[src/rtl/ddr_arb_pkg.sv]
// Shared constants for the DDR request arbiter: command opcodes, client
// indices and the arbiter FSM state encoding.
package ddr_arb_pkg;

  localparam int unsigned N_REQ  = 5;
  localparam int unsigned OP_W   = 4;
  localparam int unsigned TAG_W  = 3;

  localparam logic [OP_W-1:0] CMD_RD = 4'b0011;
  localparam logic [OP_W-1:0] CMD_WR = 4'b0100;

  localparam int unsigned CL_CAM  = 0;
  localparam int unsigned CL_HDRW = 1;
  localparam int unsigned CL_HDRR = 2;
  localparam int unsigned CL_VGA  = 3;
  localparam int unsigned CL_UART = 4;

  typedef enum logic [0:0] {
    WAIT_INIT = 1'b0,
    RUN       = 1'b1
  } arb_state_e;

endpackage

[src/rtl/ddr_req_arbiter_rr_pick4.sv]
// Combinational 4-way round-robin picker.
//   elig  : eligibility, bit j = candidate j
//   ptr   : candidate index where the search starts (wraps 3 -> 0)
//   grant : one-hot winner
//   found : at least one candidate was eligible
module rr_pick4 (
  input  logic [3:0] elig,
  input  logic [1:0] ptr,
  output logic [3:0] grant,
  output logic       found
);

  logic [1:0] idx;

  // First eligible candidate at or after ptr, modulo 4.
  always_comb begin
    grant = '0;
    found = 1'b0;
    idx   = ptr;
    for (int k = 0; k < 4; k++) begin
      idx = ptr + 2'(k);
      if (!found && elig[idx]) begin
        grant[idx] = 1'b1;
        found      = 1'b1;
      end
    end
  end

endmodule

[src/rtl/ddr_req_arbiter.sv]
// Five-client DDR command arbiter. Camera write has strict priority, the
// other four clients share round-robin, and a per-client starvation counter
// lets a round-robin client pre-empt camera once after waiting too long.
// Grants are valid/ready handshakes; the accepted request is registered
// onto cmd_* one cycle later, and reads also push their client ID into the
// read-return routing FIFO.
//   clk_133M, rst_133M : clock, synchronous active-high reset
//   init_done          : DDR calibration complete
//   req_*              : packed per-client request bus, req_ready = grant
//   cmd_*              : command to the downstream command FIFO
//   tag_*              : read-return routing FIFO push / full
module ddr_req_arbiter
  import ddr_arb_pkg::*;
#(
  parameter int unsigned ADDR_W     = 25,
  parameter int unsigned DATA_W     = 128,
  parameter int unsigned STARVE_LIM = 64
) (
  input  logic                      clk_133M,
  input  logic                      rst_133M,
  input  logic                      init_done,
  input  logic [N_REQ-1:0]          req_valid,
  input  logic [N_REQ-1:0]          req_is_wr,
  input  logic [N_REQ*ADDR_W-1:0]   req_addr,
  input  logic [N_REQ*DATA_W-1:0]   req_wdata,
  output logic [N_REQ-1:0]          req_ready,
  output logic                      cmd_valid,
  input  logic                      cmd_ready,
  output logic [OP_W-1:0]           cmd_op,
  output logic [ADDR_W-1:0]         cmd_addr,
  output logic [DATA_W-1:0]         cmd_wdata,
  output logic                      tag_push,
  output logic [TAG_W-1:0]          tag_id,
  input  logic                      tag_full
);

  localparam int unsigned CNT_W = $clog2(STARVE_LIM + 1);

  arb_state_e         state_q, state_d;
  logic [2:0]         rr_ptr;
  logic [CNT_W-1:0]   starve_cnt [1:N_REQ-1];

  logic               slot_free;
  logic               arb_en;
  logic               starved;
  logic [N_REQ-1:0]   elig;
  logic [N_REQ-1:0]   grant;
  logic [3:0]         rr_grant;
  logic               rr_found;
  logic [TAG_W-1:0]   win_idx;
  logic               win_is_wr;
  logic [ADDR_W-1:0]  win_addr;
  logic [DATA_W-1:0]  win_wdata;

  assign slot_free = ~cmd_valid | cmd_ready;
  // Reads need room in the routing FIFO; writes never do.
  assign elig      = req_valid & (req_is_wr | {N_REQ{~tag_full}});
  // Reset suppresses grants so nothing is accepted and then discarded.
  assign arb_en    = (state_q == RUN) & slot_free & ~rst_133M;

  rr_pick4 u_rr_pick4 (
    .elig  (elig[N_REQ-1:1]),
    .ptr   (2'(rr_ptr - 3'd1)),
    .grant (rr_grant),
    .found (rr_found)
  );

  // Any round-robin client that has waited STARVE_LIM camera grants.
  always_comb begin
    starved = 1'b0;
    for (int i = 1; i < int'(N_REQ); i++) begin
      if (starve_cnt[i] >= CNT_W'(STARVE_LIM)) starved = 1'b1;
    end
  end

  // Winner selection: starved round-robin > camera > round-robin.
  always_comb begin
    grant = '0;
    if (arb_en) begin
      if (starved && rr_found)  grant = {rr_grant, 1'b0};
      else if (elig[CL_CAM])    grant[CL_CAM] = 1'b1;
      else if (rr_found)        grant = {rr_grant, 1'b0};
    end
  end

  assign req_ready = grant;

  // One-hot grant to index, then mux the winning request.
  always_comb begin
    win_idx = '0;
    for (int i = 0; i < int'(N_REQ); i++) begin
      if (grant[i]) win_idx = TAG_W'(i);
    end
  end

  assign win_is_wr = req_is_wr[win_idx];
  assign win_addr  = req_addr[win_idx*ADDR_W +: ADDR_W];
  assign win_wdata = req_wdata[win_idx*DATA_W +: DATA_W];

  // FSM state register.
  always_ff @(posedge clk_133M) begin
    if (rst_133M) state_q <= WAIT_INIT;
    else          state_q <= state_d;
  end

  // FSM next state: run only while calibration holds.
  always_comb begin
    state_d = state_q;
    case (state_q)
      WAIT_INIT: if (init_done)  state_d = RUN;
      RUN:       if (!init_done) state_d = WAIT_INIT;
      default:                   state_d = WAIT_INIT;
    endcase
  end

  // Command output register; holds while stalled, tag_push is a one-cycle pulse.
  always_ff @(posedge clk_133M) begin
    if (rst_133M) begin
      cmd_valid <= 1'b0;
      cmd_op    <= '0;
      cmd_addr  <= '0;
      cmd_wdata <= '0;
      tag_push  <= 1'b0;
      tag_id    <= '0;
    end else begin
      tag_push <= 1'b0;
      if (|grant) begin
        cmd_valid <= 1'b1;
        cmd_op    <= win_is_wr ? CMD_WR : CMD_RD;
        cmd_addr  <= win_addr;
        cmd_wdata <= win_is_wr ? win_wdata : '0;
        tag_push  <= ~win_is_wr;
        tag_id    <= win_idx;
      end else if (cmd_ready) begin
        cmd_valid <= 1'b0;
      end
    end
  end

  // Round-robin pointer: next search starts just past the last RR winner.
  always_ff @(posedge clk_133M) begin
    if (rst_133M) begin
      rr_ptr <= 3'd1;
    end else if (|grant[N_REQ-1:1]) begin
      rr_ptr <= (win_idx == 3'(CL_UART)) ? 3'd1 : win_idx + 3'd1;
    end
  end

  // Starvation counters: count camera wins while waiting eligible.
  always_ff @(posedge clk_133M) begin
    if (rst_133M) begin
      for (int i = 1; i < int'(N_REQ); i++) starve_cnt[i] <= '0;
    end else begin
      for (int i = 1; i < int'(N_REQ); i++) begin
        if (!req_valid[i] || grant[i]) begin
          starve_cnt[i] <= '0;
        end else if (elig[i] && grant[CL_CAM] &&
                     starve_cnt[i] != CNT_W'(STARVE_LIM)) begin
          starve_cnt[i] <= starve_cnt[i] + CNT_W'(1);
        end
      end
    end
  end

endmodule

[config.mk]
export PLATFORM = asap7
export DESIGN_NAME = ddr_req_arbiter
export DESIGN_NICKNAME = d
export VERILOG_FILES = /design/src/rtl/ddr_arb_pkg.sv /design/src/rtl/ddr_req_arbiter_rr_pick4.sv /design/src/rtl/ddr_req_arbiter.sv
export SDC_FILE = /design/constraint.sdc
export NUM_CORES = 1
export LEC_CHECK = 0
export ABC_CLOCK_PERIOD_IN_PS = 395
export BUFFER_PORTS_ARGS = -buffer_cell BUFx2_ASAP7_75t_R
export CAP_MARGIN = 20
export CORE_AREA = 2.5 2.5 29.5 29.7
export CORNER = TC
export CTS_BUF_LIST = BUFx2_ASAP7_75t_R
export DETAILED_ROUTE_END_ITERATION = 12
export DIE_AREA = 0 0 32 32.2
export PLACE_DENSITY = 0.64
export SLEW_MARGIN = 20
export SYNTH_ARGS = -nofsm -noshare
export SYNTH_HDL_FRONTEND = slang
export SYNTH_SLANG_ARGS = --single-unit
[constraint.sdc]
# times in ps, capacitances in fF
create_clock -name clk_133M -period 395 [get_ports clk_133M]
set_clock_uncertainty 15 [all_clocks]
set_input_delay 79 -clock clk_133M [delete_from_list [all_inputs] [get_ports clk_133M]]
set_output_delay 79 -clock clk_133M [all_outputs]
set_load 5 [all_outputs]
# Word level (Yosys, flattened, before mapping)
# Memories as Yosys holds them, arrays and structs flattened.
# Cells that the tools add are included.
dict set report totals {
  ff_bits 165
  mem_bits_rw 28
  inputBits 780
  n_memories 1
}
dict set report classes {
  addsub 9
  multipliers 1
  n_lt_le_gt_ge 13
  n_eq_ne 5
  shift 2
  n_mux 83
  bitwise_logic 21
  reduce_logical 31
}
# name words word_bits read_ports rd_clocked_by_memory_dff wr line_no
set mem_list {}
lappend mem_list {starve_cnt 4 7 4 0 4 ddr_req_arbiter.sv:41} ;# logic [CNT_W-1:0] starve_cnt [1:N_REQ-1];
# cell n
set ops {}
lappend ops {{variable part select 640 x 11 -> 128 bit} 1}
lappend ops {{2-to-1 mux 128 bit} 1}
lappend ops {{variable part select 125 x 9 -> 25 bit} 1}
lappend ops {{2-to-1 mux 7 bit} 8}
lappend ops {{2-to-1 mux 1 bit} 52}
lappend ops {{adder 7 x 1 -> 7 bit, second input constant} 4}
lappend ops {{>= comparator 7 bit, second input constant} 4}
lappend ops {{!= test 7 bit, second input constant} 4}
lappend ops {{2-to-1 mux 4 bit} 5}
lappend ops {{logical AND 1 bit} 16}
lappend ops {{2-to-1 mux 5 bit} 3}
lappend ops {{< comparator 2 x 3 -> 1 bit, second input constant} 4}
lappend ops {{2-to-1 mux 3 bit} 4}
lappend ops {{OR 4 bit} 3}
lappend ops {{OR 1 bit} 9}
lappend ops {{binary-select mux 1 bit (select 2 bit)} 4}
lappend ops {{demux 1 bit (select 2 bit)} 4}
lappend ops {{>= comparator 2 x 1 -> 1 bit, second input constant} 4}
lappend ops {{multiplier 3 x 5 -> 8 bit, second input constant} 1}
lappend ops {{logical NOT 1 bit} 7}
lappend ops {{AND 5 bit} 1}
lappend ops {{NOT 1 bit} 5}
lappend ops {{OR 5 bit} 1}
lappend ops {{OR reduction 5 bit} 1}
lappend ops {{other kinds (12)} 18}

# Longest topological paths before layout
# Gate-level depths: netlist of run 1.
dict set report logic_depth {
  depth_word 26
  mapped_depth 12
  mapped_depth_nobuf 9
}

# Modules after synthesis
# A second synthesis of run 1 with hierarchy kept.
dict set report hier_totals {
  hier_cells 1902
  hier_area_um2 215.857
}
# mod instances cells_per_inst area_each_um2 seq_area_each_um2
set modules_own_cells {}
lappend modules_own_cells {ddr_req_arbiter 1 1882 213.699 55.696}
lappend modules_own_cells {rr_pick4 1 20 2.158 0.000}

# Least setup slack after synthesis of run 1
# Ideal clock, no wire load.
dict set report synth_timing {
  kind {input-to-output}
  from {input tag_full}
  to {output req_ready[3]}
  arrival_ps 322.3
  slack_ps -21.3
  cell_stages 8
  path_buffers 3
  cell_sequence {INVx3 -> OA21x2 -> OR4x1 -> AND2x4 -> BUFx3 -> BUFx2 -> BUFx2 -> AND2x2}
}
dict set report synth_via {
  elab_chain_cells 19
}
# element line_no
set synth_rtl {}
lappend synth_rtl {{from (decl)} ddr_req_arbiter.sv:34} ;# input logic tag_full
lappend synth_rtl {{NOT 1 bit *} ddr_req_arbiter.sv:57} ;# assign elig = req_valid & (req_is_wr | {N_REQ{~tag_full}});
lappend synth_rtl {{OR 5 bit *} ddr_req_arbiter.sv:57}
lappend synth_rtl {{AND 5 bit *} ddr_req_arbiter.sv:57}
lappend synth_rtl {{binary-select mux 1 bit (select 2 bit)} ddr_req_arbiter_rr_pick4.sv:22} ;# if (!found && elig[idx]) begin
lappend synth_rtl {{2-to-1 mux 1 bit (implied by the code)} ddr_req_arbiter_rr_pick4.sv:22}
lappend synth_rtl {{2-to-1 mux 1 bit} ddr_req_arbiter_rr_pick4.sv:22}
lappend synth_rtl {{logical NOT 1 bit} ddr_req_arbiter_rr_pick4.sv:22}
lappend synth_rtl {{logical AND 1 bit} ddr_req_arbiter_rr_pick4.sv:22}
lappend synth_rtl {{[3 not listed]} --}
lappend synth_rtl {{2-to-1 mux 1 bit} ddr_req_arbiter_rr_pick4.sv:22}
lappend synth_rtl {{logical NOT 1 bit} ddr_req_arbiter_rr_pick4.sv:22}
lappend synth_rtl {{logical AND 1 bit} ddr_req_arbiter_rr_pick4.sv:22}
lappend synth_rtl {{2-to-1 mux 4 bit or 2-to-1 mux 1 bit (tied branches)} ddr_req_arbiter_rr_pick4.sv:22}
lappend synth_rtl {{2-to-1 mux 5 bit} ddr_req_arbiter.sv:82} ;# else if (rr_found) grant = {rr_grant, 1'b0};
lappend synth_rtl {{2-to-1 mux 4 bit} ddr_req_arbiter.sv:81} ;# else if (elig[CL_CAM]) grant[CL_CAM] = 1'b1;
lappend synth_rtl {{2-to-1 mux 5 bit *} ddr_req_arbiter.sv:80} ;# if (starved && rr_found) grant = {rr_grant, 1'b0};
lappend synth_rtl {{2-to-1 mux 5 bit *} ddr_req_arbiter.sv:79} ;# if (arb_en) begin
lappend synth_rtl {{to (decl)} ddr_req_arbiter.sv:26} ;# output logic [N_REQ-1:0] req_ready,
# Mark *: on every way between the ends. The rest lies on a longest branch, timed or not. The select of a mux whose other input is x is not followed.

==> metrics.txt, run 1 <==
top-level I/O count=947; critical path data arrival time=370 ps; Peak supply drop=2.19 mV; power density over cell area=3760 nW/um2; global-route wire length before repair=18300 um; MaxCap Viol Count=0; Yosys top cell by area=DFFHQNx1; Worst setup EP type=output port; fin. max-slew vios=0; failing checks=setup timing; hold crit path type=input port to flip-flop; top_reg_cell synth=DFFHQNx1; routability-driven placement congestion ratio=0.618; Fin Setup TNS=-5845 ps; synthesized netlist cell count=2034; crit path launch=starve_cnt[0][20]$_SDFFCE_PN0P_; fmax=2150 MHz; Layout Cells excl Fill=4783; ANT nets after route=0; Synth Cell Area=236 um2; Crit Path Max Fanout=2; sequential area share after synthesis=23.6%; DRC viols=0; dpl hpwl=10300 um; final worst slack=-69.4 ps; fin crit share=118%; ys async rst share=0%; clock latency on the worst-skew pair=111 ps; worst hold slack=9.10 ps; sequential share of power=35.2%; vias in the first global route=27400; Die Wd=32 um; sw frac=35.3%; 1st-iter DRT viols=904; Post-synth top cells=INVx1 (429), DFFHQNx1 (191), OR3x1 (149), NAND2x1 (147), BUFx2 (146); CP Launch Type=flip-flop; Syn Area/Cell=0.116 um2; dominant cells by area after synthesis=DFFHQNx1 (24%), AOI221x1 (11%), INVx1 (7.9%); leak pwr=501 nW; wire length per cell=3.29 um; share of cells above drive strength 1=65.2%; CTS buffer count=17; Yosys reg bits=191; DIE AREA=1030 um2; Final min period=464 ps; nets=5299; RSZ-0062 raised after global routing=yes; core area=728 um2; Syn. warnings=3; Worst-Margin Slew=262 ps; Max Root-Sink Buffers=2; vias after detailed routing=35800; share of the synthesized area in the top cell type=23.6%; top-count cell post-synth=INVx1; Synth cell types=37; net switching power=0.602 mW; H-tree levels=4; CTS tree=built; TritonCTS Sinks=191; Hold Startpoint=req_wdata[439]; pin count of the biggest net entering global routing=57; Initial Utilization=32.5%; Buffers on Ports=945; GR Overflow Total=0; final setup vio count=160; Crit path required time=301 ps; die height=32.2 um; clk slew on worst S/H paths=64 ps; pre-CTS WS=-42.6 ps; Clk pwr share=20.5%; status=finished, violations left; total track usage=14.8%; vias per std cell=7.48; Slew headroom=18.0%; Syn-to-layout area delta=92.1%; placed cells=3332; Syn Nets=2814; WS Path Type=flip-flop to output port; final wirelength=15700 um; # diodes=0; logic gate share of total power=44.2%; internal power=1.10 mW; DR pass1 iterations=4; Rows=100; Critical R2R Launch=rr_ptr[1]$_SDFFE_PP0P_; Final Hold Violating Endpoints=0; clk root buf=BUFx2
==> timing repair <==
item | in CTS | in global routing
setup buffers | 45 | 29
hold endpoints to repair | 158 | 153
resized for setup | 162 | 110
pin swaps | 50 | 119
setup endpoints to repair | 100 | 162
gates cloned | 25 | 14
hold buffers | 688 | 631
==> final timing paths <==
| check | endpoint | slack [ps] | cells past startpoint |
|---|---|---|---|
| max | req_ready[4] | -69 | 9 |
| min | cmd_wdata[55]$_SDFFE_PP0P_ | 9 | 4 |
| max reg2reg | cmd_wdata[115]$_SDFFE_PP0P_ | -58 | 14 |
| min reg2reg | starve_cnt[0][13]$_SDFFCE_PN0P_ | 31 | 1 |
==> worst max-delay path, cell delays in order, from the launching register on <==
cell	delay (ps)
DFFHQNx1	68
AND4x1	39
OA211x2	30
NOR2x1	15
BUFx3	22
AND3x1	18
NAND2x1	19
BUFx6f	22
INVx5	7
BUFx6f	18
==> flip-flops by register name, summed over array words and instances (netlist names) <==
signal,count
cmd_addr,25
cmd_op,2
cmd_valid,1
cmd_wdata,128
rr_ptr,2
starve_cnt,28
state_q,1
tag_id,3
tag_push,1
==> placed cells by master (no fill, tap or decap), types with 9 or more instances in the layout <==
master       n
BUFx4f       9
BUFx6f      84
AO32x1      35
NAND2x1    137
BUFx3      211
DFFHQNx1   191
OA211x2     37
AO221x1    123
OAI21x1    139
OA21x2     143
BUFx12f     79
OR3x1      149
INVx1      426
AO21x1      81
BUFx2     2275
NAND2x2     10
NOR2x1      10
AND4x1       9
AOI221x1   128
AND2x2      18
AOI21x1    129
OA222x2     23
==> per-layer routing <==
metal,share of wire (%),vias to the layer above,global-route usage (%),wire length (um)
M4,19,1050,9.02,3020
M5,10,22,7.61,1630
M6,0.083,0,0,13
M2,27,17800,29.6,4270
M3,43,4676,26.9,6800
M1,-,12200,-,-
M7,0,-,0,0
==> through the flow <==
| step | area, um2 | power [mW] | utilization, % |
|---|---|---|---|
| after floorplan | 236 | 0.854 | - |
| after global placement | 328 | 1.08 | 45.1 |
| after detailed placement | 328 | 1.08 | 45.1 |
| after CTS | 398 | 1.55 | 54.8 |
| after global routing | 454 | 1.74 | 62.3 |
| final | 454 | 1.70 | 62.3 |
==> cell families (layout without fill, tap and decap cells) <==
group / count (synthesis) / after routing / share of synthesized area [%]
and+or+nand+nor: 360 / 360 / 13.6
other: 1 / 1 / 0.0185
AOI/OAI and AO/OA: 854 / 854 / 47.3
DFF: 191 / 191 / 23.6
buffers and inverters: 624 / 3122 / 15.2
xor gates and xnor gates: 4 / 4 / 0.272
==> layout make-up <==
type	count	area, um2
Multi-Input combinational cell	1218	145
Sequential cell	191	55.7
Clock inverter	15	3.18
Inverter	431	19.0
Fill cell	2804	274
Tap cell	251	7.32
Tie cell	1	0.0437
Clock buffer	17	1.24
Timing Repair Buffer	2659	222
==> power by group through the flow <==
stage	Sequential (mW)	Combinational, mW	Clock (mW)
after floorplan	0.624	0.229	0
after global placement	0.626	0.451	0
after detailed placement	0.626	0.451	0
after CTS	0.600	0.602	0.351
after global routing	0.602	0.769	0.364
final	0.601	0.754	0.350
No activity file was read; power rests on OpenSTA's default activity.
==> inputs of run 2 (changes only) <==
- CELL_PAD_IN_SITES_DETAIL_PLACEMENT: unset -> 0
- CELL_PAD_IN_SITES_GLOBAL_PLACEMENT: unset -> 1
- CORE_AREA: 2.5 2.5 29.5 29.7 -> unset
- CORE_ASPECT_RATIO: unset -> 1.75
- CORE_MARGIN: unset -> 2.5
- CORE_UTILIZATION: unset -> 32
- DIE_AREA: 0 0 32 32.2 -> unset
- PLACE_DENSITY: 0.64 -> 0.81
==> run 2 against run 1 <==
Net effect:
- the flow still finishes with violations (setup timing)
- final area decreased by 6.1%
- combinational power decreased by 7.4%
- die area increased by 1.4%
- clock power decreased by 5%
- sequential power about the same
- total power decreased by 4.4%
- sequential cell count unchanged
- via count decreased by 4.3%
- wire length decreased by 4.6%
- final cell count decreased by 5.1%
- utilization decreased by 4.0 points
- largest cell class unchanged
==> metrics.txt, run 2 (same netlist as run 1, synthesis figures left out) <==
status=finished, violations left; failing checks=setup timing; pre-CTS WS=-51.4 ps; Final Hold Violating Endpoints=0; ANT nets after route=0; clk slew on worst S/H paths=65 ps; RSZ-0062 raised after global routing=yes; nets=5040; die height=40.9 um; CP Launch Type=flip-flop; MaxCap Viol Count=0; WS Path Type=flip-flop to flip-flop; core area=729 um2; clock latency on the worst-skew pair=110 ps; Initial Utilization=32.4%; pin count of the biggest net entering global routing=86; vias after detailed routing=34200; H-tree levels=4; # diodes=0; Hold Path Sink=cmd_wdata[123]$_SDFFE_PP0P_; most flop-heavy register=cmd_wdata; fmax=2170 MHz; Worst setup EP type=flip-flop; Crit path top cell by count=BUFx3; leak pwr=452 nW; hold crit path type=input port to flip-flop; CTS buffer count=17; CP top delay family=compound AO/OA/AOI/OAI gates; R2R Path End=cmd_wdata[21]$_SDFFE_PP0P_; R2R depth=12; wire length per cell=3.31 um; Final min period=461 ps; dpl hpwl=10900 um; Regs by FF count=cmd_wdata x128, starve_cnt x28, cmd_addr x25; crit-path max cell delay=75 ps; clk root buf=BUFx2; Peak supply drop=2.54 mV; power density over cell area=3830 nW/um2; Levels on crit path=12; fin crit share=117%; most frequent cells in the layout=BUFx2 (2063), INVx1 (427), BUFx3 (207); crit path max-delay cell type=DFFHQNx1; commonest non-fill, non-tap cell in the layout=BUFx2; Critical R2R Launch=rr_ptr[1]$_SDFFE_PP0P_; Syn-to-layout area delta=80.4%; DR pass1 iterations=5; vias per std cell=7.54; critical path data arrival time=530 ps; global-route wire length before repair=18900 um; Slew headroom=10.8%; top-level I/O count=947; share of cells above drive strength 1=62.8%; WHS Path Cells=5; Crit path required time=464 ps; final wirelength=15000 um; DIE AREA=1050 um2; Buffers on Ports=945; worst path cell trace=BUFx3, BUFx3, AO211x2, OA211x2, BUFx3, AO32x1, NAND2x1, AO221x1, NAND3x2, BUFx6f, BUFx6f, AOI221x1; Critical path buffers and inverters=5; Die Wd=25.5 um; number of flip-flops in the largest register=128; Hold Startpoint=req_wdata[635]; Worst-Margin Slew=286 ps; GR Overflow Total=0; routability-driven placement congestion ratio=0.703; DRC viols=0; Final Core Density=58.4%; Rows=132; fin. max-slew vios=0; vias in the first global route=28300; total track usage=15.1%; TritonCTS Sinks=191; Crit Path Max Fanout=8; final setup vio count=160; R2R Setup Slk=-66 ps; Fill cells=2923; 1st-iter DRT viols=829; CTS tree=built; final worst slack=-65.8 ps; Max Root-Sink Buffers=2
-- run 2: area by class of cell --
class / instances / area [um2] / share of cell area, %
clock buffer: 17 / 1.24 / 0.291
clock inverter: 15 / 2.77 / 0.651
inverter: 431 / 19.0 / 4.46
multi-input combinational: 1218 / 145 / 34.0
sequential: 191 / 55.7 / 13.1
tap: 264 / 7.70 / 1.81
tie: 1 / 0.0437 / 0.0103
timing repair buffer: 2400 / 194 / 45.7
-- run 2: report_power, final --
| part | internal, mW | switching, mW |
|---|---|---|
| combinational | 0.391 | 0.306 |
| sequential | 0.590 | 0.0100 |
| clock | 0.0749 | 0.256 |
| total | 1.06 | 0.572 |
-- run 2: worst reg2reg max path: stages, from the launching register on --
cell	delay (ps)
DFFHQNx1	75
BUFx3	27
BUFx3	18
AO211x2	22
OA211x2	38
BUFx3	20
AO32x1	42
NAND2x1	27
AO221x1	40
NAND3x2	29
BUFx6f	38
BUFx6f	29
AOI221x1	16
-- run 2: timing repair --
action / in CTS / in global routing
gates cloned: 19 / 0
hold endpoints to repair: 161 / 147
pin swaps: 137 / 94
hold buffers: 686 / 421
setup buffers: 31 / 8
setup endpoints to repair: 138 / 165
gates resized for setup: 141 / 17
-- run 2: worst max-delay path by stage --
stage / startpoint / endpoint
3_5_place_dp: tag_full / cmd_wdata[78]$_SDFFE_PP0P_
3_3_place_gp: tag_full / cmd_wdata[38]$_SDFFE_PP0P_
6_report: rr_ptr[1]$_SDFFE_PP0P_ / cmd_wdata[21]$_SDFFE_PP0P_
5_1_grt: rr_ptr[1]$_SDFFE_PP0P_ / req_ready[1]
4_1_cts: rr_ptr[1]$_SDFFE_PP0P_ / req_ready[1]
2_1_floorplan: tag_full / req_ready[3]
-- run 2: routing by layer --
layer,routed length (um),GRT usage (%),vias to the layer above,part of all wire [%]
M7,46,0.206,-,0.31
M6,3,0,18,0.020
M5,1060,6.71,24,7.1
M4,3280,11.8,644,22
M3,6540,28.3,4549,44
M2,4070,27.8,17300,27
M1,-,-,11700,-
-- run 2: per-stage QoR --
stage	TNS [ps]	cells	area (um2)	total power, mW	hold slack, ps
after floorplan	-3.82	2034	236	0.854	37.0
after global placement	-6708	3346	329	1.08	38.3
after detailed placement	-7595	3346	329	1.08	39.0
after CTS	-8360	4113	394	1.53	-16.9
after global routing	-11273	4537	426	1.66	-4.31
final	-8892	4537	426	1.63	14.9
